### config.mk
export PLATFORM = asap7
export DESIGN_NAME = wb_port_arbiter
export DESIGN_NICKNAME = d
export VERILOG_FILES = /design/src/rtl/wb_port_arbiter.sv
export SDC_FILE = /design/constraint.sdc
export NUM_CORES = 1
export LEC_CHECK = 0
export BUFFER_PORTS_ARGS = -buffer_cell BUFx2_ASAP7_75t_R
export CAP_MARGIN = 30
export CORE_ASPECT_RATIO = 1.1
export CORE_MARGIN = 2
export CORE_UTILIZATION = 56
export CORNER = TC
export CTS_BUF_LIST = BUFx4_ASAP7_75t_R BUFx8_ASAP7_75t_R
export CTS_CLUSTER_SIZE = 30
export DETAILED_ROUTE_END_ITERATION = 10
export MAX_ROUTING_LAYER = M5
export PLACE_DENSITY = 0.81
export SLEW_MARGIN = 10
export SYNTH_ARGS = -nofsm -noshare
export SYNTH_HDL_FRONTEND = slang
export SYNTH_SLANG_ARGS = --single-unit
export TNS_END_PERCENT = 100
### constraint.sdc
# times in ps, capacitances in fF
create_clock -name clk -period 680 [get_ports clk]
set_input_delay 102 -clock clk [delete_from_list [all_inputs] [get_ports clk]]
set_output_delay 102 -clock clk [all_outputs]
set_load 0.5 [all_outputs]
### src/rtl/wb_port_arbiter.sv
`default_nettype none
// ============================================================================
// Module      : wb_port_arbiter
// Description : Shares the single register-file write port between the
//               in-order writeback stage and a long-latency unit. Long-latency
//               results are buffered in a small FIFO and drain into cycles the
//               writeback stage leaves idle. A starvation guard stalls
//               writeback for one cycle once the FIFO head has waited MAXWAIT
//               cycles. Pending FIFO destinations are exposed to the hazard
//               unit through q_hit.
// Ports       : clk, rst_n                       clock, async active-low reset
//               wb_regwr/rw/busW/fpoint, wb_ready writeback request + hold
//               ll_valid/rw/data/fpoint, ll_ready long-latency result offer
//               q_rw, q_fpoint, q_hit             hazard destination query
//               rf_we/rw/busW/fpoint              registered write port
// Revision    : 1.0 - initial release
// ============================================================================
module wb_port_arbiter #(
  parameter int DEPTH   = 2,
  parameter int MAXWAIT = 4
) (
  input  logic        clk,
  input  logic        rst_n,
  input  logic        wb_regwr,
  input  logic [4:0]  wb_rw,
  input  logic [31:0] wb_busW,
  input  logic [1:0]  wb_fpoint,
  output logic        wb_ready,
  input  logic        ll_valid,
  input  logic [4:0]  ll_rw,
  input  logic [31:0] ll_data,
  input  logic [1:0]  ll_fpoint,
  output logic        ll_ready,
  input  logic [4:0]  q_rw,
  input  logic [1:0]  q_fpoint,
  output logic        q_hit,
  output logic        rf_we,
  output logic [4:0]  rf_rw,
  output logic [31:0] rf_busW,
  output logic [1:0]  rf_fpoint
);

  localparam int c_aw = $clog2(DEPTH);
  localparam int c_ww = $clog2(MAXWAIT + 1);

  typedef enum logic [1:0] {
    S_IDLE  = 2'd0,
    S_PEND  = 2'd1,
    S_FORCE = 2'd2
  } state_t;

  state_t              state_q, state_d;
  logic [c_ww-1:0]     wait_q, wait_d;
  logic [c_aw:0]       count_q, count_d;
  logic [c_aw-1:0]     wr_ptr_q, rd_ptr_q;

  logic [4:0]          mem_rw_q   [DEPTH];
  logic [31:0]         mem_data_q [DEPTH];
  logic [1:0]          mem_fp_q   [DEPTH];

  logic                w_push, w_pop;
  logic                w_win_valid;
  logic [4:0]          w_win_rw;
  logic [1:0]          w_win_fp;
  logic [31:0]         w_win_data;
  logic [c_ww-1:0]     w_wait_inc;
  logic [DEPTH-1:0]    w_hit_vec;

  // No bypass: a full FIFO refuses even when the head pops this cycle.
  assign ll_ready   = (count_q < (c_aw+1)'(DEPTH));
  assign w_push     = ll_valid && ll_ready;
  assign w_wait_inc = wait_q + c_ww'(1);

  always_comb begin
    state_d     = state_q;
    wait_d      = wait_q;
    w_pop       = 1'b0;
    wb_ready    = 1'b1;
    w_win_valid = 1'b0;
    w_win_rw    = wb_rw;
    w_win_fp    = wb_fpoint;
    w_win_data  = wb_busW;
    count_d     = count_q;

    case (state_q)
      S_IDLE: begin
        w_win_valid = wb_regwr;
        if (w_push) begin
          state_d = S_PEND;
          wait_d  = '0;
        end
      end
      S_PEND: begin
        if (!wb_regwr) begin
          w_pop = 1'b1;
        end else begin
          w_win_valid = 1'b1;
          wait_d      = w_wait_inc;
          if (w_wait_inc == c_ww'(MAXWAIT)) begin
            state_d = S_FORCE;
          end
        end
      end
      S_FORCE: begin
        wb_ready = 1'b0;
        w_pop    = 1'b1;
      end
      default: begin
        state_d = S_IDLE;
        wait_d  = '0;
      end
    endcase

    if (w_push && !w_pop) begin
      count_d = count_q + (c_aw+1)'(1);
    end else if (!w_push && w_pop) begin
      count_d = count_q - (c_aw+1)'(1);
    end

    // Any pop hands the port to the FIFO head and restarts its wait window.
    if (w_pop) begin
      w_win_valid = 1'b1;
      w_win_rw    = mem_rw_q[rd_ptr_q];
      w_win_fp    = mem_fp_q[rd_ptr_q];
      w_win_data  = mem_data_q[rd_ptr_q];
      wait_d      = '0;
      state_d     = (count_d == '0) ? S_IDLE : S_PEND;
    end
  end

  always_ff @(posedge clk or negedge rst_n) begin
    if (!rst_n) begin
      state_q  <= S_IDLE;
      wait_q   <= '0;
      count_q  <= '0;
      wr_ptr_q <= '0;
      rd_ptr_q <= '0;
    end else begin
      state_q  <= state_d;
      wait_q   <= wait_d;
      count_q  <= count_d;
      if (w_push) wr_ptr_q <= wr_ptr_q + c_aw'(1);
      if (w_pop)  rd_ptr_q <= rd_ptr_q + c_aw'(1);
    end
  end

  // Storage needs no reset: occupancy is tracked by count_q and the pointers.
  always_ff @(posedge clk) begin
    if (w_push) begin
      mem_rw_q[wr_ptr_q]   <= ll_rw;
      mem_fp_q[wr_ptr_q]   <= ll_fpoint;
      mem_data_q[wr_ptr_q] <= ll_data;
    end
  end

  // An entry is live when its distance from the read pointer is below count.
  generate
    for (genvar i = 0; i < DEPTH; i++) begin : g_entry
      logic [c_aw-1:0] w_offs;
      assign w_offs       = c_aw'(i) - rd_ptr_q;
      assign w_hit_vec[i] = ({1'b0, w_offs} < count_q) &&
                            (mem_rw_q[i] == q_rw) &&
                            ((mem_fp_q[i] != 2'd0) == (q_fpoint != 2'd0));
    end
  endgenerate

  assign q_hit = |w_hit_vec;

  // Integer r0 is hard-wired: its slot is consumed but the enable is dropped.
  always_ff @(posedge clk or negedge rst_n) begin
    if (!rst_n) begin
      rf_we     <= 1'b0;
      rf_rw     <= '0;
      rf_busW   <= '0;
      rf_fpoint <= '0;
    end else begin
      rf_we <= w_win_valid && !((w_win_rw == 5'd0) && (w_win_fp == 2'd0));
      if (w_win_valid) begin
        rf_rw     <= w_win_rw;
        rf_busW   <= w_win_data;
        rf_fpoint <= w_win_fp;
      end
    end
  end

endmodule
`default_nettype wire

==> impl_results.md, run 1 <==
- Pin count of the biggest net entering global routing: 79
- Via Count: 5921
- H-tree lvl count: 4
- FP Rows: 47
- DR WL M3: 859 µm
- Worst skew pair latency: 80 ps
- Tot GR Track Use: 0.110
- Pre-CTS setup slack: 234 ps
- Pre-antenna DRT Iters: 4
- Post-Syn Area: 85.4 µm²
- Post-synthesis sequential area ratio: 0.484
- Post-synth top area share: 0.266
- Dpl hpwl: 1.35 mm
- Slew @ Worst Pin: 242 ps
- Ranking of synthesized cells by area: DFFHQNx1, DFFASRHQNx1, AO21x1
- Largest area contributor in the netlist: DFFHQNx1
- DR WL/cell: 2.06 µm
- Routed Antenna Nets: 0
- Worst endpoint required time: 578 ps
- CTS tree: done
- Final worst setup slack: 222 ps
- Final setup violation count: 0
- Ys flop type: DFFHQNx1
- Via/cell ratio: 6.69
- Highest metal used: M5
- Setup CP Type: register to primary output
- R2R depth: 3
- Area Growth Syn to Fin: 18.5%
- Synth Warn #: 1
- Core area: 149 µm²
- Nets: 867
- Status: completed
- Unrepaired setup endpoints after global routing: false
- # diodes: 0
- CTS Sinks: 127
- Async SR Flop Fraction: 0.386
- Overflow after GRT: 0
- CP startpoint: rd_ptr_q
- Total power: 0.00111 W
- Post-CTS Setup Repair Bufs: 0
- Die width: 15.8 µm
- GP Congestion: 0.577
- Seq cells post-synth: 127
- Die area: 267 µm²
- Mean post-synth cell area: 0.139 µm²
- Max Freq: 2.18 GHz
- Initial core utilization: 0.574
- Unique masters post-synth: 34
- Final Hold Fails: 0
- Worst EP arrival: 356 ps
- Share of layout cells above drive strength 1: 0.321
- First-pass GRT wire length: 2.87 mm
- DRC viols: 0
- Worst hold path class: input pin to register
- Root Buffer: BUFx4
- Cell Pwr Density: 11000 mW/mm²
- WL M2: 638 µm
- Inst Count DP: 853
- DR iter-0 viols: 213
- Depth of the worst hold-timing path: 2
- Vias in the first global route: 5804
- TNS Setup: 0 ps
- RR Startpoint: state_q[1]
- Crit path capture type: primary output
- Clock Skews: 6.83 ps
- Die H: 16.9 µm
- Syn Inst Count: 614
- CTS clk-pin slew, worst paths: 16 ps
- Post-CTS Hold Fix Bufs: 0
- Non-filler cells, final: 885
- Leak: 71.8 nW
- TritonCTS Buffers: 17
- Max Slew Vio Count: 0
- Clk buf depth: 2
- Routed wire length: 1.83 mm
- Startpoint types: register
- Hold_sp: ll_data[8]
- Final Cycle Share: 0.673
- # resized after CTS: 0
- Peak VDD IR: 2.62 mV
- Max-capacitance violation count: 0
- I/O Buffers: 131
- Worst slew margin: 0.244
- Wire length on M4: 177 µm
- Top Ports: 132
- Final-layout fill cell count: 814
- Minimum clock period: 458 ps
- Max FO, Critical Path: 53
## report_power, final
part	switching, W	internal [W]	total (W)
clock network	0.0000844	0.000102	0.000186
logic	0.000197	0.000239	0.000436
registers	0.0000819	0.000408	0.000490
total	0.000364	0.000748	0.00111
## state kept, by name (all words and copies together) (netlist names), 2 cells and up
| signal | flops |
|---|---|
| rf_fpoint | 2 |
| state_q | 2 |
| rf_rw | 5 |
| rf_busW | 32 |
| count_q | 2 |
| wait_q | 3 |
| mem_rw_q | 10 |
| mem_fp_q | 4 |
| mem_data_q | 64 |
## final cells by class
| cell class | count | area (µm²) | share of cell area |
|---|---|---|---|
| sequential | 127 | 41.3 | 0.408 |
| multi-input combinational | 369 | 37.2 | 0.368 |
| timing repair buffer | 135 | 9.96 | 0.0984 |
| inverter | 79 | 3.56 | 0.0352 |
| clock buffer | 20 | 3.43 | 0.0339 |
| tap | 94 | 2.74 | 0.0271 |
| tie | 49 | 2.14 | 0.0212 |
| clock inverter | 12 | 0.802 | 0.00793 |
## through the flow
stage,area [µm²],hold slack (ps),util
2_1_floorplan,87.5,56.1,-
3_3_place_gp,96.9,58.3,0.652
6_report,101,44.4,0.680
4_1_cts,101,44.4,0.680
5_1_grt,101,40.4,0.680
3_5_place_dp,96.9,58.8,0.652
## critical path, stage by stage, from the launching register on
cell and delay, ps:
DFFASRHQNx1 69, BUFx3 59, OA21x2 42, OR4x1 34, OR4x1 36, NAND2x1 14, BUFx2 19
## layout by cell type (no fill, tap or decap), drive strengths merged, types with 7 or more instances in the layout
cell type | synthesis | final
AND2 | 23 | 23
DFFASRHQN | 49 | 49
OR4 | 7 | 7
BUF | 38 | 155
AND3 | 8 | 8
AOI21 | 16 | 16
OA211 | 32 | 32
INV | 79 | 91
DFFHQN | 78 | 78
TIEHI | 1 | 49
AO21 | 102 | 102
XNOR2 | 16 | 16
NAND2 | 40 | 40
AO221 | 23 | 23
NOR2 | 75 | 75
## cell usage after synthesis (3+ instances only)
master       number
AO21x1          102
DFFHQNx1         78
INVx1            76
NOR2x1           75
DFFASRHQNx1      49
NAND2x1          39
OA211x2          32
BUFx2            27
AO221x1          23
AND2x2           21
AOI21x1          16
XNOR2x2          16
AND3x1            8
BUFx3             8
OR4x1             7
AO32x1            6
OA21x2            6
OR3x1             4
OR2x2             3
## cells by family (layout without fill, tap and decap cells)
logic type                Yosys count  after routing  share of synthesized area
and+or+nand+nor                   163            163                      0.171
buffers and inverters             117            246                     0.0794
DFF                               127            127                      0.484
xor gates and xnor gates           16             16                     0.0301
other                               1             49                   0.000512
AOI/OAI and AO/OA                 190            190                      0.235
## final timing paths
| path | to | slack (ps) |
|---|---|---|
| worst max-delay path | q_hit | 222 |
| worst max register to register | rf_busW[12] | 248 |
| worst min register to register | rf_busW[11] | 58 |
| max in group asynchronous | rf_busW[16] | 558 |
| min in group asynchronous | rf_rw[4] | 61 |
| worst min-delay path | mem_data_q[0][8] | 44 |
## per-layer routing
layer | vias up | track usage
M1 | 2331 | -
M3 | 316 | 0.164
M2 | 3178 | 0.167
M4 | 96 | 0.0386
M7 | - | -
M6 | 0 | -
M5 | 0 | 0.0469
Power figures use the tool's default switching activity.
==> run 2: changes to the inputs <==
ABC_AREA = 1   (was not set)
clock period = 470 ps   (was 680 ps; I/O delays follow)
==> run 2 against run 1 <==
Synthesized area up 3.1%. Register-to-register slack got worse by 120 ps. Largest cell class unchanged. Critical endpoint unchanged. Clock-buffer cell count grew 7. Clock power up 62%. Critical path depth is 1 lower. Via count increased by 1.2%.
==> impl_results.md, run 2 <==
- Via/cell ratio: 6.65 (-0.66%)
- Post-synth top cells: DFFHQNx1, INVx1, AO21x1
- Post-synth top area share: 0.258 (-0.00812)
- Root Buffer: BUFx4
- Final core utilization: 0.680 (about the same)
- Largest area contributor in the netlist: DFFHQNx1
- WHS Endpoint: mem_data_q[0][3]
- Worst skew pair latency: 77 ps (-3 ps)
- Post-Syn Area: 88.0 µm² (+3.1%)
- Synth Warn #: 1 (unchanged)
- Dpl hpwl: 1.37 mm (+1.9%)
- Critical Path, Cell by Cell: BUFx3 -> AO21x1 -> AND3x1 -> AO22x1 -> BUFx2
- Commonest non-fill, non-tap cells in the layout: BUFx2, DFFHQNx1, INVx1
- Seq cells post-synth: 127 (unchanged)
- Worst r2r dst: rf_we
- Non-filler cells, final: 902 (+1.9%)
- Critical path's slowest cell: DFFASRHQNx1
- Syn Inst Count: 628 (+2.3%)
- FP Rows: 48 (+2.1%)
- Die H: 17.2 µm (+1.2%)
- Biggest regs: mem_data_q: 64 flops, rf_busW: 32 flops, mem_rw_q: 10 flops
- RR Startpoint: state_q[1]
- Depth of the worst hold-timing path: 2 (unchanged)
- Nets: 882 (+1.7%)
- Setup CP Type: register to primary output
- Total power: 0.000668 W (-40%)
- Routed Antenna Nets: 0 (unchanged)
- Post-CTS Hold Fix Bufs: 0 (unchanged)
- Max-capacitance violation count: 0 (unchanged)
- TNS Setup: 0 ps (unchanged)
- Pre-antenna DRT Iters: 4 (unchanged)
- DR WL/cell: 2.05 µm (-0.81%)
- Post-synthesis sequential area ratio: 0.469 (-0.0147)
- Max Freq: 2.81 GHz
- Ranking of synthesized cells by area: DFFHQNx1, DFFASRHQNx1, AO21x1
- Tot GR Track Use: 0.109 (-0.000717)
- Clock Skews: 4.58 ps (-2.26 ps)
- Crit path capture type: primary output
- Max Slew Vio Count: 0 (unchanged)
- GP Congestion: 0.637 (+10%)
- Vias in the first global route: 5756 (-0.83%)
- DRC viols: 0 (unchanged)
- # resized after CTS: 0 (unchanged)
- Leak: 90.2 nW (+26%)
- Initial core utilization: 0.572 (-0.00220)
- DR iter-0 viols: 185 (-13%)
- Reg2reg setup slack: 126 ps (-122 ps)
- Most common cell after layout, fill and taps aside: BUFx2
- Overflow after GRT: 0 (unchanged)
- Hold_sp: ll_data[3]
- Inst Count DP: 870 (+2.0%)
- CTS tree: done
- Final Hold Fails: 0 (unchanged)
- Max FO, Critical Path: 20 (-62%)
- Slew @ Worst Pin: 231 ps (-10.9 ps)
- Unique masters post-synth: 29 (-15%)
- Die area: 274 µm² (+2.4%)
- I/O Buffers: 131 (unchanged)
- Mean post-synth cell area: 0.140 µm² (+0.84%)
- Final Cycle Share: 0.757
- Critical path's largest stage delay: 69 ps (about the same)
- Non-Filler Cell Area, Final: 105 µm² (+3.5%)
- Placed inst area: 99.9 µm² (+3.0%)
- TritonCTS Buffers: 17 (unchanged)
- CTS Sinks: 127 (unchanged)
- First-pass GRT wire length: 2.93 mm (+2.4%)
- Clk buf depth: 2 (unchanged)
- H-tree lvl count: 4 (unchanged)
- Die width: 16.0 µm (+1.2%)
- Final setup violation count: 0 (unchanged)
- Status: completed
- Cell Pwr Density: 6380 mW/mm² (-42%)
- Post-CTS Setup Repair Bufs: 0 (unchanged)
- Worst endpoint required time: 400 ps (-178 ps)
- Routed wire length: 1.85 mm (+1.1%)
- R2R depth: 8 (+5)
- Core area: 154 µm² (+3.5%)
- Top Ports: 132 (unchanged)
- Worst EP arrival: 285 ps (-70 ps)
- Async SR Flop Fraction: 0.386 (unchanged)
- Ys flop type: DFFHQNx1
- Pin count of the biggest net entering global routing: 79 (unchanged)
- Via Count: 5995 (+1.2%)
- Cell with the most instances after synthesis: DFFHQNx1
- Area Growth Syn to Fin: 18.9%
- Peak VDD IR: 2.70 mV (+3.2%)
- Worst hold path class: input pin to register
- # diodes: 0 (unchanged)
- Share of layout cells above drive strength 1: 0.360 (+0.0387)
- CTS clk-pin slew, worst paths: 16 ps (about the same)
- Minimum clock period: 356 ps
- Unrepaired setup endpoints after global routing: false
- Largest register FFs: 64 (unchanged)
- Reg with most FFs: mem_data_q
- Startpoint types: register
- Worst slew margin: 0.278 (+0.0340)
-- run 2: cell count changes in the layout (fill, tap and decap cells not counted), moves of 16 or more --
cell / delta
AND2x2: +26
OA211x2: -32
NOR2x1: -27
OA21x2: +35
OAI21x1: +16
XOR2x2: +16
AOI21x1: +18
XNOR2x2: -16
AND3x1: +25
AO21x1: -49
-- run 2: critical path: cells and delay by family (launching register included) --
family	cells	cell delay, ps
buf+inv	2	63
simple gates	1	24
flops	1	69
compound gates	2	50
-- run 2: logic make-up (layout without fill, tap and decap cells) --
kind of cell | count (synthesis) | in the layout | share of synthesized area
simple gates | 190 | 190 | 0.191
compound gates | 185 | 185 | 0.234
flops | 127 | 127 | 0.469
buf+inv | 109 | 239 | 0.0753
xor+xnor | 16 | 16 | 0.0291
other cells | 1 | 49 | 0.000497
-- run 2: report_power, final --
part	leakage, nW	internal, W	switching, W
Clock	6.42	0.000185	0.000116
Sequential	25.1	0.000302	0.00000406
Combinational	58.7	0.0000313	0.0000288
-- run 2: final cells by class --
class                           count  area, µm²
Clock inverter                      5      0.335
Sequential cell                   127       41.3
Tap cell                           96       2.80
Multi-Input combinational cell    391       40.1
Tie cell                           49       2.14
Clock buffer                       27       4.51
Timing Repair Buffer              141       10.7
Fill cell                         792       49.2
Inverter                           66       2.92
-- run 2: how the worst max path moves through the flow --
stage               start          end  slack [ps]  depth (start not counted)
6_report         rd_ptr_q        q_hit         114                          5
5_1_grt          rd_ptr_q        q_hit         104                          5
4_1_cts          rd_ptr_q        q_hit         112                          5
3_5_place_dp     wb_regwr   rf_busW[1]         101                          8
3_3_place_gp     wb_regwr  rf_busW[17]         107                          8
2_1_floorplan  state_q[0]  rf_busW[21]         205                          6
-- run 2: routing by layer --
layer	vias to the layer above	GRT usage	wire length, µm
M6	0	-	0
M2	3141	0.183	654
M1	2357	-	-
M3	395	0.154	827
M5	0	0.0402	124
M4	102	0.0366	240
M7	-	-	0
-- run 2: through the flow --
| stage | worst slack [ps] | hold WS, ps |
|---|---|---|
| floorplan | 205 | 49.3 |
| global placement | 107 | 59.0 |
| detailed placement | 101 | 60.0 |
| CTS | 112 | 11.9 |
| global route | 104 | 8.74 |
| finish | 114 | 15.1 |
